$ cat src/rtl/bus_arbiter_rr.sv
// Round-robin bus arbiter with quantum-based preemption, per-core lock and a
// post-switch settle window during which the new owner still sees busy.
module bus_arbiter_rr #(
    parameter int NCORES  = 4,
    parameter int QUANTUM = 16,
    parameter int HOLD    = 2,
    localparam int IDW    = (NCORES > 1) ? $clog2(NCORES) : 1
) (
    input  logic                   i_clk,
    input  logic                   i_rst,
    input  logic                   i_init_done,
    input  logic                   i_tx_ready,
    input  logic                   i_dram_busy,
    input  logic [NCORES-1:0]      i_req,
    input  logic [NCORES-1:0]      i_lock,
    input  logic [NCORES*32-1:0]   i_core_addr,
    input  logic [NCORES*32-1:0]   i_core_wdata,
    input  logic [NCORES-1:0]      i_core_we,
    output logic [31:0]            o_mem_addr,
    output logic [31:0]            o_mem_wdata,
    output logic                   o_mem_we,
    output logic [IDW-1:0]         o_grant_id,
    output logic [NCORES-1:0]      o_grant_oh,
    output logic [NCORES-1:0]      o_core_busy,
    output logic                   o_switch_pulse
);

    typedef enum logic {
        ST_OWN    = 1'b0,
        ST_SETTLE = 1'b1
    } state_t;

    state_t              r_state;
    state_t              w_state_next;
    logic [IDW-1:0]      r_grant_id;
    logic [IDW-1:0]      w_grant_next;
    logic [7:0]          r_qcnt;
    logic [7:0]          w_qcnt_next;
    logic [3:0]          r_scnt;
    logic [3:0]          w_scnt_next;
    logic                r_switch_pulse;
    logic                w_pulse_next;

    logic [NCORES-1:0]   w_owner_oh;
    logic                w_others;
    logic                w_owner_req;
    logic                w_owner_lock;
    logic                w_owner_we;
    logic                w_quantum_up;
    logic                w_switch;
    logic [2*NCORES-1:0] w_req_rot;
    logic [IDW-1:0]      w_next_owner;

    generate
        for (genvar gi = 0; gi < NCORES; gi++) begin : g_owner_dec
            assign w_owner_oh[gi] = (r_grant_id == IDW'(gi));
        end
    endgenerate

    assign w_others     = |(i_req & ~w_owner_oh);
    assign w_owner_req  = |(i_req & w_owner_oh);
    assign w_owner_lock = |(i_lock & w_owner_oh);
    assign w_owner_we   = |(i_core_we & w_owner_oh);
    assign w_quantum_up = (r_qcnt == 8'(QUANTUM));

    assign w_switch = i_init_done & ~i_dram_busy & i_tx_ready & ~w_owner_lock
                    & w_others & (w_quantum_up | ~w_owner_req);

    // Bit k of the rotated vector is the request of core (grant_id + k) mod NCORES.
    assign w_req_rot = {i_req, i_req} >> r_grant_id;

    always_comb begin
        w_next_owner = r_grant_id;
        for (int k = NCORES - 1; k >= 1; k--) begin
            if (w_req_rot[k]) begin
                w_next_owner = IDW'((int'(r_grant_id) + k) % NCORES);
            end
        end
    end

    always_comb begin
        w_state_next = r_state;
        w_grant_next = r_grant_id;
        w_qcnt_next  = r_qcnt;
        w_scnt_next  = r_scnt;
        w_pulse_next = 1'b0;
        if (i_init_done) begin
            case (r_state)
                ST_OWN: begin
                    if (w_switch) begin
                        w_grant_next = w_next_owner;
                        w_state_next = ST_SETTLE;
                        w_scnt_next  = 4'd0;
                        w_qcnt_next  = 8'd0;
                        w_pulse_next = 1'b1;
                    end else if (w_others) begin
                        if (r_qcnt < 8'(QUANTUM)) begin
                            w_qcnt_next = r_qcnt + 8'd1;
                        end
                    end else begin
                        w_qcnt_next = 8'd0;
                    end
                end
                ST_SETTLE: begin
                    w_scnt_next = r_scnt + 4'd1;
                    if (r_scnt == 4'(HOLD - 1)) begin
                        w_state_next = ST_OWN;
                    end
                end
                default: w_state_next = ST_OWN;
            endcase
        end
    end

    always_ff @(posedge i_clk or posedge i_rst) begin
        if (i_rst) begin
            r_state        <= ST_OWN;
            r_grant_id     <= '0;
            r_qcnt         <= 8'd0;
            r_scnt         <= 4'd0;
            r_switch_pulse <= 1'b0;
        end else begin
            r_state        <= w_state_next;
            r_grant_id     <= w_grant_next;
            r_qcnt         <= w_qcnt_next;
            r_scnt         <= w_scnt_next;
            r_switch_pulse <= w_pulse_next;
        end
    end

    always_comb begin
        o_mem_addr  = '0;
        o_mem_wdata = '0;
        for (int k = 0; k < NCORES; k++) begin
            if (w_owner_oh[k]) begin
                o_mem_addr  = i_core_addr[32*k +: 32];
                o_mem_wdata = i_core_wdata[32*k +: 32];
            end
        end
    end

    // Writes are held off while the new owner is still settling.
    assign o_mem_we       = w_owner_we & (r_state == ST_OWN);
    assign o_grant_id     = r_grant_id;
    assign o_grant_oh     = w_owner_oh;
    assign o_core_busy    = ~w_owner_oh
                          | ({NCORES{i_dram_busy | (r_state == ST_SETTLE)}} & w_owner_oh);
    assign o_switch_pulse = r_switch_pulse;

endmodule

$ cat config.mk
export PLATFORM = ihp-sg13g2
export DESIGN_NAME = bus_arbiter_rr
export DESIGN_NICKNAME = d
export VERILOG_FILES = /design/src/rtl/bus_arbiter_rr.sv
export SDC_FILE = /design/constraint.sdc
export NUM_CORES = 1
export LEC_CHECK = 0
export ABC_AREA = 1
export BUFFER_PORTS_ARGS = -buffer_cell sg13g2_buf_2
export CELL_PAD_IN_SITES_DETAIL_PLACEMENT = 1
export CELL_PAD_IN_SITES_GLOBAL_PLACEMENT = 1
export CORE_MARGIN = 22
export CORE_UTILIZATION = 19
export CTS_BUF_LIST = sg13g2_buf_2
export DETAILED_ROUTE_END_ITERATION = 6
export PLACE_DENSITY_LB_ADDON = 0.1
export SYNTH_ARGS = -nofsm -noshare
export SYNTH_HDL_FRONTEND = slang
export SYNTH_SLANG_ARGS = --single-unit
$ cat constraint.sdc
create_clock -name i_clk -period 0.97 [get_ports i_clk]
set_clock_uncertainty 0.05 [all_clocks]
set_input_delay 0 -clock i_clk [delete_from_list [all_inputs] [get_ports i_clk]]
set_output_delay 0 -clock i_clk [all_outputs]
set_load 0.03 [all_outputs]
After elaboration in Yosys (flattened, before gate mapping)
Index checks and enable logic that the tools add are counted.
- register bits after elaboration: 16
- input port bits: 273
- output and inout bits: 76
- logic and storage cells: 68
- add/subtract/negate cells: 5
- $lt $le $gt $ge: 1
- equality and inequality tests: 7
- shift-type cells: 1
- multiplexer cells: 21
- bitwise logic cells: 19
- reductions and logical operators: 9
- operators by type and width (kind ; number):
    2-to-1 mux 32 bit ; 8
    2-to-1 mux 8 bit ; 3
    bitwise AND 4 bit ; 5
    OR reduction 4 bit ; 4
    adder 8 x 1 -> 8 bit (second input constant) ; 1
    == test 8 x 5 -> 1 bit (second input constant) ; 1
    less-than comparator 8 x 5 -> 1 bit (second input constant) ; 1
    one-hot mux 4 bit (2 select lines) ; 1
    >> shifter 8 x 2 -> 4 bit ; 1
    bitwise AND 1 bit ; 6
    2-to-1 mux 2 bit ; 3
    adder 2 bit (second input constant) ; 2
    adder 4 x 1 -> 4 bit (second input constant) ; 1
    == test 2 bit (second input constant) ; 2
    == test 4 x 1 -> 1 bit (second input constant) ; 1
    2-to-1 mux 1 bit ; 4
    2-to-1 mux 4 bit ; 1
    NOT 1 bit ; 4
    NOT 4 bit ; 1
    OR 4 bit ; 1
    AND reduction 4 bit ; 1
    inequality test 3 x 1 -> 1 bit (second input constant) ; 1
    AND reduction 3 bit ; 1
    nonzero test 3 bit ; 1
    other kinds (7) ; 8

Depth between registers and ports, before layout
Gate-level depths: netlist (run 1).
- depth after elaboration: 10
- mapped depth: 13
- mapped depth without buffers: 11

Least setup slack after synthesis (run 1)
No wires, ideal clock.
- kind: register to output
- start: register r_grant_id[1] (netlist: o_grant_id[1])
- end: output o_core_busy[3]
- data arrival time: 1.134 ns
- required time: 0.920 ns
- path slack: -0.214 ns
- stages on the path, launching flop included: 7
- path through: dfrbpq_1 > buf_8 > nand2_2 > inv_1 > buf_2 > buf_1 > nand2_1
- cells in the longest elaborated chain, start to end: 3
- elaborated cells on any way between the ends: 4
- classes of those cells: 1 x eq/ne; 3 x bitwise
- RTL lines (element ; RTL line ; text):
    start, declared ; 35 ; logic [IDW-1:0] r_grant_id;
    start signal, assigned ; 124 ; r_grant_id <= w_grant_next;
    == test 2 bit * ; 56 ; assign w_owner_oh[gi] = (r_grant_id == IDW'(gi));
    net o_grant_oh[3] ; 23 ; output logic [NCORES-1:0] o_grant_oh,
    bitwise AND 4 bit / NOT 4 bit (equally long branches) ; 147, 146 ;
    OR 4 bit * ; 147 ; | ({NCORES{i_dram_busy | (r_state == ST_SETTLE)}} & w_owner_oh);
    end, declared ; 24 ; output logic [NCORES-1:0] o_core_busy,
Mark *: on every way through the listed nets, which the timed path passes. The rest lies on a longest branch.

Worst setup path after layout (run 1)
- start: register r_grant_id[1] (netlist: o_grant_id[1])
- end: output o_mem_wdata[0]
- cells in the longest elaborated chain, start to end: 5
- elaborated cells on any way between the ends: 8
- classes of those cells: 3 x eq/ne; 4 x mux; 1 x reduce/logical
- RTL lines (element ; RTL line ; text):
    logical NOT 2 bit ; 56 ;
    2-to-1 mux 32 bit (3 in a row) ; 135 ; if (w_owner_oh[k]) begin
    2-to-1 mux 32 bit * ; 135 ;
    end, declared ; 20 ; output logic [31:0] o_mem_wdata,
Mark *: on every way between the ends. The rest lies on a longest branch, timed or not.

==> metrics.cfg, run 1 <==
[status]
outcome = finished with violations
violations = negative setup slack

[timing]
finalMaxSlewViolations = 0
finalSetupViolations = 87
rsz0062_at_grt = yes
fin_crit_sh = 1.268
fin_ws_ns = -0.2599
slew_headroom = 0.9043
hold_viol_final = 0
max_freq_mhz = 813.1
holdWs_ns = 0.08776
drv_fanout = 0
tightest_slew_ns = 0.2400
fin_crit_ns = 1.230

[synthesis]
synth.cell_area_sq_mm = 0.004153
synth.most_common_cell = a22oi_1
syn_inst = 387
synth.avg_cell_area_sq_um = 10.73
yosysSeqAreaShare = 0.1890
yosys.area.top_type = a22oi_1
yosysUniqueCellTypes = 22
yosys_warnings = 1
ys_top_cells_by_area = a22oi_1 (35%), nand2_1 (19%), dfrbpq_1 (19%)
yosys_most_used_dff = dfrbpq_1
synth_top_area_frac = 0.3478
synthTopCellsByCount = a22oi_1 (133), nand2_1 (109), buf_1 (24), inv_1 (19), nor2_1 (18)
synth_fp_nets = 660
ys_chip_area_sq_mm = 0.004148
ys_ff_latch = 16

[grt]
grt_overflow = 0
antenna_found_initial = 0
grt_max_degree = 9
grt_pass1_vias = 4831
grt_pass1_wl_microns = 41470
grtUsageTotal = 0.1048

[floorplanning]
die_w_microns = 191.8
pin_count = 349
core_sq_mm = 0.02117
dieArea_sq_mm = 0.03680
rows = 38
die_h_microns = 191.8
tap-cell-count = 0
start_util = 0.1962

[worst_hold_path]
hold_class = in2async

[power]
clkPwrFrac = 0.021
swShare = 0.4265
internal_power_w = 0.008920
power.leakage_nw = 707.8
pwr-share-seq = 0.084
powerDensity_mw_per_mm2 = 1463
vdd_ir_drop_max_uv = 37050
total_power_w = 0.01555
pwr-share-comb = 0.896
power_switching_w = 0.006633

[final_layout]
n_antenna_cell = 0
drive_above_1_share = 0.6267
nets = 1097
final_area_sq_mm = 0.01063
layoutNonFillerInstCount = 825
syn_to_final_growth_pct = 156.0
seq_area_sq_um = 787.5
fillCellCount = 1545
multi_input_area_sq_mm = 0.003237

[detailed_routing]
post_drt_wl_per_cell_microns = 38.06
vias = 4719
metal2_length_microns = 17410
route.metal4.wl_microns = 797
firstDrtPassIters = 4
drc = 0
wl_metal3_microns = 13190
antenna_left = 0
drt-initial-drc-count = 278
via_per_inst = 5.720
finalWirelength_microns = 31400

[clock_tree]
cts_sinks = 16
root_buffer = buf_2
cts_hold_buf = 0
cts_htree_levels = 2
cts_buffers = 5
clockBufferDepth = 2
path_clk_slew_ns = 0.06
cts_tree = built
clk_latency_ns = 0.19

[worst_setup_path]
crit_required_ns = 0.92
crit_path_start = o_grant_id[1]
critPathArrivalTime_ns = 1.18
r2r_start = o_grant_id[0]
path_class = reg2out
path_max_fanout = 8
end_kind = primary output
cp-start-kind = flip-flop

[place]
post-place-ws_ns = -0.3449
hpwl_microns = 27130
place_area_sq_mm = 0.008234
place.gp.congestion = 0.6657
dp.cells = 788
port_buffers = 348

[run]
drv_cap = 0

[critical path, cell delays in order (launching register included)]
cell and delay (ns):
dfrbpq_2 0.23, nor2_2 0.13, buf_2 0.12, buf_8 0.08, buf_16 0.08, buf_16 0.07, a22oi_1 0.08, nand2_1 0.08
buf_4 0.13
[state kept, by name (all words and copies together) (netlist names)]
name and cells:
r_state 1, o_grant_id 2, r_qcnt 8, o_switch_pulse 1, r_scnt 4
[per-stage QoR]
step	setup TNS, ns	util
floorplan	-1.832	-
CTS	-15.34	0.4651
finish	-15.85	0.5023
detailed placement	-17.13	0.3890
global placement	-8.158	0.3887
global route	-24.36	0.5023
[worst paths after layout]
path / to / cells after the start / slack, ns
hold reg to reg: r_qcnt[7] / 1 / 0.23
min in group i_clk: r_scnt[1] / 4 / 0.11
setup / recovery: o_mem_wdata[0] / 8 / -0.26
max in group asynchronous: o_grant_id[1] / 3 / 0.56
hold / removal: r_qcnt[7] / 2 / 0.09
setup reg to reg: r_qcnt[4] / 11 / -0.24
[layer usage]
layer	track usage	up-vias	part of all wire
Metal1	-	2313	-
Metal5	0	-	0
Metal4	0.002693	0	0.025
Metal2	0.2715	2318	0.55
Metal3	0.1584	88	0.42
[repair_timing]
item | 4_1_cts | 5_1_grt
endpoints found under the setup margin | 89 | 89
hold endpoints to repair | 0 | 0
gates resized for setup | 186 | 79
setup buffers | 20 | 13
pin swaps | 43 | 44
[power groups by stage]
stage	registers (W)	logic [W]	clock network, W
floorplan	0.00132	0.00501	0
global placement	0.00132	0.00887	0
detailed placement	0.00132	0.00896	0
CTS	0.00130	0.0123	0.000336
global route	0.00132	0.0146	0.000364
finish	0.00130	0.0139	0.000320
[final cells by class]
cell class | count | area share
timing repair buffer | 462 | 0.6007
multi-input combinational | 319 | 0.3044
sequential | 16 | 0.07406
inverter | 20 | 0.01399
clock buffer | 8 | 0.006826
[cells in the final DEF (no fill, tap or decap), types with 6 or more instances in the layout]
cell / n
buf_4: 26
nand3_1: 15
nor2b_1: 6
nand4_1: 8
dfrbpq_1: 14
buf_8: 70
inv_1: 14
a22oi_1: 133
nand2_1: 35
nor2_1: 18
buf_2: 295
buf_16: 31
buf_1: 48
nand2_2: 82
[logic make-up (layout without fill, tap and decap cells)]
family,Yosys count,count (layout),synth area share
xor gates and xnor gates,4,4,0.01400
buffers and inverters,52,490,0.09667
and+or+nand+nor,176,176,0.3394
AOI/OAI and AO/OA,139,139,0.3610
DFF,16,16,0.1890
Power figures use the tool's default switching activity.
==> inputs of run 2 (changes only) <==
--- a/config.mk
+++ b/config.mk
@@ -11,7 +11,8 @@
 export CELL_PAD_IN_SITES_GLOBAL_PLACEMENT = 1
 export CORE_MARGIN = 22
 export CORE_UTILIZATION = 19
-export CTS_BUF_LIST = sg13g2_buf_2
+export CTS_BUF_LIST = sg13g2_buf_2 sg13g2_buf_4 sg13g2_buf_8
+export CTS_CLUSTER_DIAMETER = 50
 export DETAILED_ROUTE_END_ITERATION = 6
 export PLACE_DENSITY_LB_ADDON = 0.1
 export SYNTH_ARGS = -nofsm -noshare
==> metrics.cfg, run 2 (same netlist as run 1, synthesis figures left out) <==
[power]
power.leakage_nw = 715.6  ; +1.1%
powerDensity_mw_per_mm2 = 1449  ; -0.96%
vdd_ir_drop_max_uv = 43260  ; +17%
total_power_w = 0.01498  ; -3.7%

[final_layout]
n_antenna_cell = 0  ; unchanged
layoutNonFillerInstCount = 819  ; -0.73%
syn_to_final_growth_pct = 148.9
fillCellCount = 1558  ; +0.84%
regMostFlops = r_qcnt
drive_above_1_share = 0.6166  ; -0.01006
final_cell_mix = buf_2 (295), a22oi_1 (133), nand2_2 (70), buf_8 (48)
nets = 1091  ; -0.55%
final_core_util = 0.4883  ; -0.01397
multi_input_area_sq_mm = 0.003193  ; -1.3%
layout_commonest_cell = buf_2
largest_reg_flops = 8  ; unchanged
seq_area_sq_um = 787.5  ; unchanged

[timing]
rsz0062_at_grt = yes
finalMaxSlewViolations = 0  ; unchanged
slew_headroom = 0.9008  ; -0.003473
max_freq_mhz = 859.6  ; +5.7%
fin_crit_sh = 1.199  ; -0.06855
setup_tns_ns = -12.20  ; +3.651 ns
finalSetupViolations = 83  ; -4.6%
drv_fanout = 0  ; unchanged
fin_crit_ns = 1.163  ; -0.06650 ns
tightest_slew_ns = 0.2488  ; +0.008708 ns
fin_ws_ns = -0.1934  ; +0.06650 ns
hold_viol_final = 0  ; unchanged

[detailed_routing]
antenna_left = 0  ; unchanged
post_drt_wl_per_cell_microns = 38.15  ; +0.24%
finalWirelength_microns = 31250  ; -0.49%
vias = 4755  ; +0.76%
metal2_length_microns = 16880  ; -3.1%
route.metal4.wl_microns = 1059  ; +33%
wl_metal3_microns = 13310  ; +0.93%
via_per_inst = 5.806  ; +1.5%
firstDrtPassIters = 4  ; unchanged
drc = 0  ; unchanged
drt-initial-drc-count = 289  ; +4.0%

[clock_tree]
clockBufferDepth = 2  ; unchanged
path_clk_slew_ns = 0.02  ; -0.04 ns
cts_sinks = 16  ; unchanged
root_buffer = buf_8
cts_tree = built
cts_htree_levels = 2  ; unchanged
clk_latency_ns = 0.14  ; -0.05 ns
cts_hold_buf = 0  ; unchanged
cts_buffers = 5  ; unchanged

[worst_setup_path]
end_kind = primary output
path_max_fanout = 8  ; unchanged
cp_top_family = buffers and inverters
crit_required_ns = 0.92  ; about the same
critPathArrivalTime_ns = 1.11  ; -0.07 ns
cp-start-kind = flip-flop
critical_path_buf_inv_count = 5  ; unchanged
worst_path_largest_cell_delay_ns = 0.24  ; about the same
crit_top_cell = buf_8
path_class = reg2out
cp_cell_sequence = buf_1, nor2_2, buf_8, buf_8, buf_2, a22oi_1, nand2_2, buf_8
crit_slowest_cell = dfrbpq_2

[status]
outcome = finished with violations
violations = negative setup slack

[grt]
antenna_found_initial = 0  ; unchanged
grt_max_degree = 9  ; unchanged
grt_overflow = 0  ; unchanged
grtUsageTotal = 0.1038  ; -0.0009902
grt_pass1_wl_microns = 41130  ; -0.83%
grt_pass1_vias = 4773  ; -1.2%

[place]
place.gp.congestion = 0.6657  ; unchanged
hpwl_microns = 27130  ; unchanged
dp.cells = 788  ; unchanged
port_buffers = 348  ; unchanged

[floorplanning]
tap-cell-count = 0  ; unchanged
dieArea_sq_mm = 0.03680  ; unchanged
start_util = 0.1962  ; unchanged
pin_count = 349  ; unchanged
core_sq_mm = 0.02117  ; unchanged
rows = 38  ; unchanged
die_w_microns = 191.8  ; unchanged
die_h_microns = 191.8  ; unchanged

[worst_hold_path]
hold_class = in2async

[run]
drv_cap = 0  ; unchanged

[run 2: changes by cell type in the layout (fill, tap and decap cells not counted), moves of 2 or more]
cell     before  now
buf_8        70   48
inv_2         2    4
buf_1        48   43
buf_4        26   47
nand2_2      82   70
nand2_1      35   47
[run 2: stage by stage]
stage / area, sq um / hold WS [ns] / worst slack, ns
after global routing: 10340 / 0.1729 / -0.2965
after global placement: 8226 / 0.1936 / -0.1475
after detailed placement: 8234 / 0.2068 / -0.3449
after floorplan: 4367 / 0.05907 / -0.1460
after CTS: 9210 / 0.1546 / -0.2106
final: 10340 / 0.1512 / -0.1934
[run 2: layer usage]
| metal | GRT usage | part of all wire | vias to the layer above |
|---|---|---|---|
| Metal1 | - | - | 2300 |
| Metal5 | 0 | 0 | - |
| Metal3 | 0.1575 | 0.43 | 123 |
| Metal2 | 0.2681 | 0.54 | 2332 |
| Metal4 | 0.002693 | 0.034 | 0 |
[run 2: where the power goes]
part	switching, W	internal [W]
logic	0.00618	0.00686
registers	0.000130	0.00119
clock network	0.000192	0.000437
total	0.00650	0.00848
[run 2: area by class of cell]
| class | count | area share |
|---|---|---|
| Clock buffer | 8 | 0.01404 |
| Timing Repair Buffer | 456 | 0.5866 |
| Multi-Input combinational cell | 319 | 0.3089 |
| Inverter | 20 | 0.01422 |
| Sequential cell | 16 | 0.07618 |
[run 2: final timing paths]
check	slack [ns]	endpoint	from	cells past startpoint
worst max register to register	-0.19	o_grant_id[1]	o_grant_id[0]	11
worst max-delay path	-0.19	o_mem_addr[14]	o_grant_id[0]	8
worst min-delay path	0.15	r_qcnt[7]	i_rst	2
worst min register to register	0.22	r_qcnt[7]	r_qcnt[7]	1
min in group i_clk	0.17	r_scnt[1]	i_init_done	4
max in group asynchronous	0.50	o_switch_pulse	i_rst	3
[run 2: timing repair]
| action | CTS | global route |
|---|---|---|
| pin swaps | 26 | 59 |
| gates resized for setup | 119 | 101 |
| setup buffers | 12 | 14 |
| setup endpoints to repair | 88 | 88 |
| cloned | 0 | 0 |
==> inputs of run 3 (changes only) <==
--- a/config.mk
+++ b/config.mk
@@ -5,12 +5,11 @@
 export SDC_FILE = /design/constraint.sdc
 export NUM_CORES = 1
 export LEC_CHECK = 0
-export ABC_AREA = 1
 export BUFFER_PORTS_ARGS = -buffer_cell sg13g2_buf_2
 export CELL_PAD_IN_SITES_DETAIL_PLACEMENT = 1
 export CELL_PAD_IN_SITES_GLOBAL_PLACEMENT = 1
 export CORE_MARGIN = 22
-export CORE_UTILIZATION = 19
+export CORE_UTILIZATION = 28
 export CTS_BUF_LIST = sg13g2_buf_2 sg13g2_buf_4 sg13g2_buf_8
 export CTS_CLUSTER_DIAMETER = 50
 export DETAILED_ROUTE_END_ITERATION = 6
==> constraint.sdc (replaced) <==
create_clock -name i_clk -period 1.41 [get_ports i_clk]
set_clock_uncertainty 0.05 [all_clocks]
set_input_delay 0 -clock i_clk [delete_from_list [all_inputs] [get_ports i_clk]]
set_output_delay 0 -clock i_clk [all_outputs]
set_load 0.1 [all_outputs]
==> metrics.cfg, run 3 <==
[status]
outcome = finished, final reports clean

[detailed_routing]
post_drt_wl_per_cell_microns = 49.25  ; +29%
vias = 3390  ; -29%
drc = 0  ; unchanged
route.metal4.wl_microns = 558  ; -47%
via_per_inst = 5.906  ; +1.7%
firstDrtPassIters = 4  ; unchanged
metal2_length_microns = 14190  ; -16%
drt-initial-drc-count = 114  ; -61%
wl_metal3_microns = 13360  ; +0.32%
finalWirelength_microns = 28270  ; -9.5%
antenna_left = 0  ; unchanged

[clock_tree]
path_clk_slew_ns = 0.04  ; +0.02 ns
cts_htree_levels = 2  ; unchanged
cts_sinks = 16  ; unchanged
cts_tree = built
clk_latency_ns = 0.19  ; +0.05 ns
clockBufferDepth = 2  ; unchanged
cts_buffers = 5  ; unchanged
root_buffer = buf_4

[synthesis]
synth.cell_area_sq_mm = 0.004630  ; +11%
ys_top_cells_by_area = mux4_1 (54%), dfrbpq_1 (17%), buf_1 (2.4%)
synthTopCellsByCount = mux4_1 (66), dfrbpq_1 (16), buf_1 (15), a21oi_1 (11), nand2_1 (10)
synth_fp_nets = 481  ; -27%
yosys_warnings = 1  ; unchanged
yosys_most_used_dff = dfrbpq_1
yosysSeqAreaShare = 0.1693  ; -0.01968
synth.most_common_cell = mux4_1
synth_top_area_frac = 0.5431  ; +0.1953
yosys.area.top_type = mux4_1
yosysUniqueCellTypes = 32  ; +45%
syn_inst = 208  ; -46%
synth.avg_cell_area_sq_um = 22.26  ; +110%
ys_ff_latch = 16  ; unchanged

[final_layout]
layout_commonest_cell = buf_2
final_cell_mix = buf_2 (319), mux4_1 (66), buf_16 (40), buf_1 (16), dfrbpq_1 (14)
largest_reg_flops = 8  ; unchanged
n_antenna_cell = 0  ; unchanged
syn_to_final_growth_pct = 103.7
drive_above_1_share = 0.6812  ; +0.06458
nets = 846  ; -22%
regMostFlops = r_qcnt

[power]
vdd_ir_drop_max_uv = 10960  ; -75%
powerDensity_mw_per_mm2 = 1228  ; -15%
pwr-share-seq = 0.084  ; -0.004
swShare = 0.5097  ; +0.07586
pwr-share-comb = 0.891  ; +0.021
internal_power_w = 0.005681  ; -33%
clkPwrFrac = 0.025  ; -0.017
power.leakage_nw = 459.3  ; -36%
total_power_w = 0.01159  ; -23%
power_switching_w = 0.005906  ; -9.1%

[timing]
finalMaxSlewViolations = 0  ; unchanged
rsz0062_at_grt = yes
hold_viol_final = 0  ; unchanged
finalSetupViolations = 0  ; -100%
slew_headroom = 0.8985  ; -0.002327
tightest_slew_ns = 0.2546  ; +0.005834 ns
fin_crit_sh = 0.9685
fin_crit_ns = 1.366
drv_fanout = 0  ; unchanged
max_freq_mhz = 732.3
holdWs_ns = 0.08004  ; -0.07117 ns

[grt]
grt_pass1_vias = 4009  ; -16%
grt_max_degree = 9  ; unchanged
grt_overflow = 0  ; unchanged
grtUsageTotal = 0.1254  ; +0.02157
grt_pass1_wl_microns = 37420  ; -9.0%
antenna_found_initial = 0  ; unchanged

[worst_setup_path]
path_max_fanout = 8  ; unchanged
cp-start-kind = flip-flop
critPathArrivalTime_ns = 1.32  ; +0.21 ns
r2r_start = o_grant_id[1]
crit_required_ns = 1.36  ; +0.44 ns
ff2ff_path_depth = 6  ; -5
end_kind = primary output
crit_path_start = o_grant_id[0]
critical_path.endpoint = o_mem_we
rr_endpoint = r_scnt[3]
r2r_slack_ns = 0.06  ; +0.25 ns
path_class = reg2out

[place]
port_buffers = 348  ; unchanged
place.gp.congestion = 0.7198  ; +8.1%
hpwl_microns = 26090  ; -3.8%

[floorplanning]
tap-cell-count = 0  ; unchanged
start_util = 0.2896  ; +0.09343
dieArea_sq_mm = 0.02979  ; -19%
die_w_microns = 172.6  ; -10%
die_h_microns = 172.6  ; -10%
rows = 33  ; -13%
core_sq_mm = 0.01599  ; -24%
pin_count = 349  ; unchanged

[worst_hold_path]
hold_class = in2reg
min-delay-start = i_init_done

[run]
drv_cap = 0  ; unchanged

==> run 3: cell count changes in the layout (fill, tap and decap cells not counted), moves of 24 or more <==
cell     change
nand2_2     -65
a22oi_1    -131
buf_4       -34
buf_2       +24
buf_1       -27
mux4_1      +66
nand2_1     -41
buf_8       -44
==> run 3: final cells by class <==
type                       count  area [sq um]
sequential                    16         787.5
inverter                       8         45.36
multi-input combinational    158          3493
clock buffer                   8         99.79
timing repair buffer         384          5008
fill                        1034          6554
==> run 3: through the flow <==
stage / cell area (sq um) / std cells / utilization / worst slack, ns / TNS (ns)
final: 9433 / 574 / 0.5901 / 0.04438 / 0
after global routing: 9433 / 574 / 0.5901 / -0.04128 / -0.1721
after CTS: 9339 / 572 / 0.5842 / 0.001852 / 0
after detailed placement: 9192 / 564 / 0.5750 / 0.02551 / 0
after global placement: 9192 / 564 / 0.5750 / 0.06866 / 0
after floorplan: 4681 / 208 / - / -0.1906 / -2.145
==> run 3: what timing repair did <==
action / 4_1_cts / 5_1_grt
setup buffers: 0 / 2
pin swaps: 0 / 3
setup endpoints to repair: 49 / 44
resized for setup: 14 / 16
hold buffers: 0 / 0
==> run 3: worst min path at each step <==
stage,to,slack [ns],cells past startpoint
4_1_cts,r_scnt[1],0.07,4
3_3_place_gp,r_qcnt[5],0.22,1
6_report,r_scnt[1],0.08,4
2_1_floorplan,o_grant_id[0],0.19,4
3_5_place_dp,r_qcnt[7],0.22,1
5_1_grt,r_scnt[1],0.08,4
==> run 3: kinds of logic (layout without fill, tap and decap cells) <==
kind of cell | after synthesis | count (layout) | synth area share
buf+inv | 34 | 400 | 0.08111
mux | 70 | 70 | 0.5592
flops | 16 | 16 | 0.1693
compound gates | 29 | 29 | 0.06503
simple gates | 58 | 58 | 0.1223
xor+xnor | 1 | 1 | 0.003135
==> run 3: routing by layer <==
metal   vias up  share of wire  GRT usage
Metal2     1668           0.50     0.2898
Metal4        6          0.020   0.004688
Metal3       44           0.47     0.2128
Metal5        -         0.0058   0.002666
Metal1     1672              -          -
==> run 3: critical path, cell delays in order, from the launching register on <==
cell and delay (ns):
dfrbpq_2 0.23, buf_1 0.12, buf_4 0.17, buf_4 0.15, mux4_1 0.23, and2_1 0.11
buf_16 0.10
==> run 3: power by group through the flow <==
stage	sequential (W)	combinational [W]	clock, W
after floorplan	0.000986	0.00657	0
after global placement	0.000967	0.0101	0
after detailed placement	0.000978	0.0102	0
after CTS	0.000972	0.0102	0.000294
after global routing	0.000988	0.0106	0.000319
final	0.000971	0.0103	0.000291
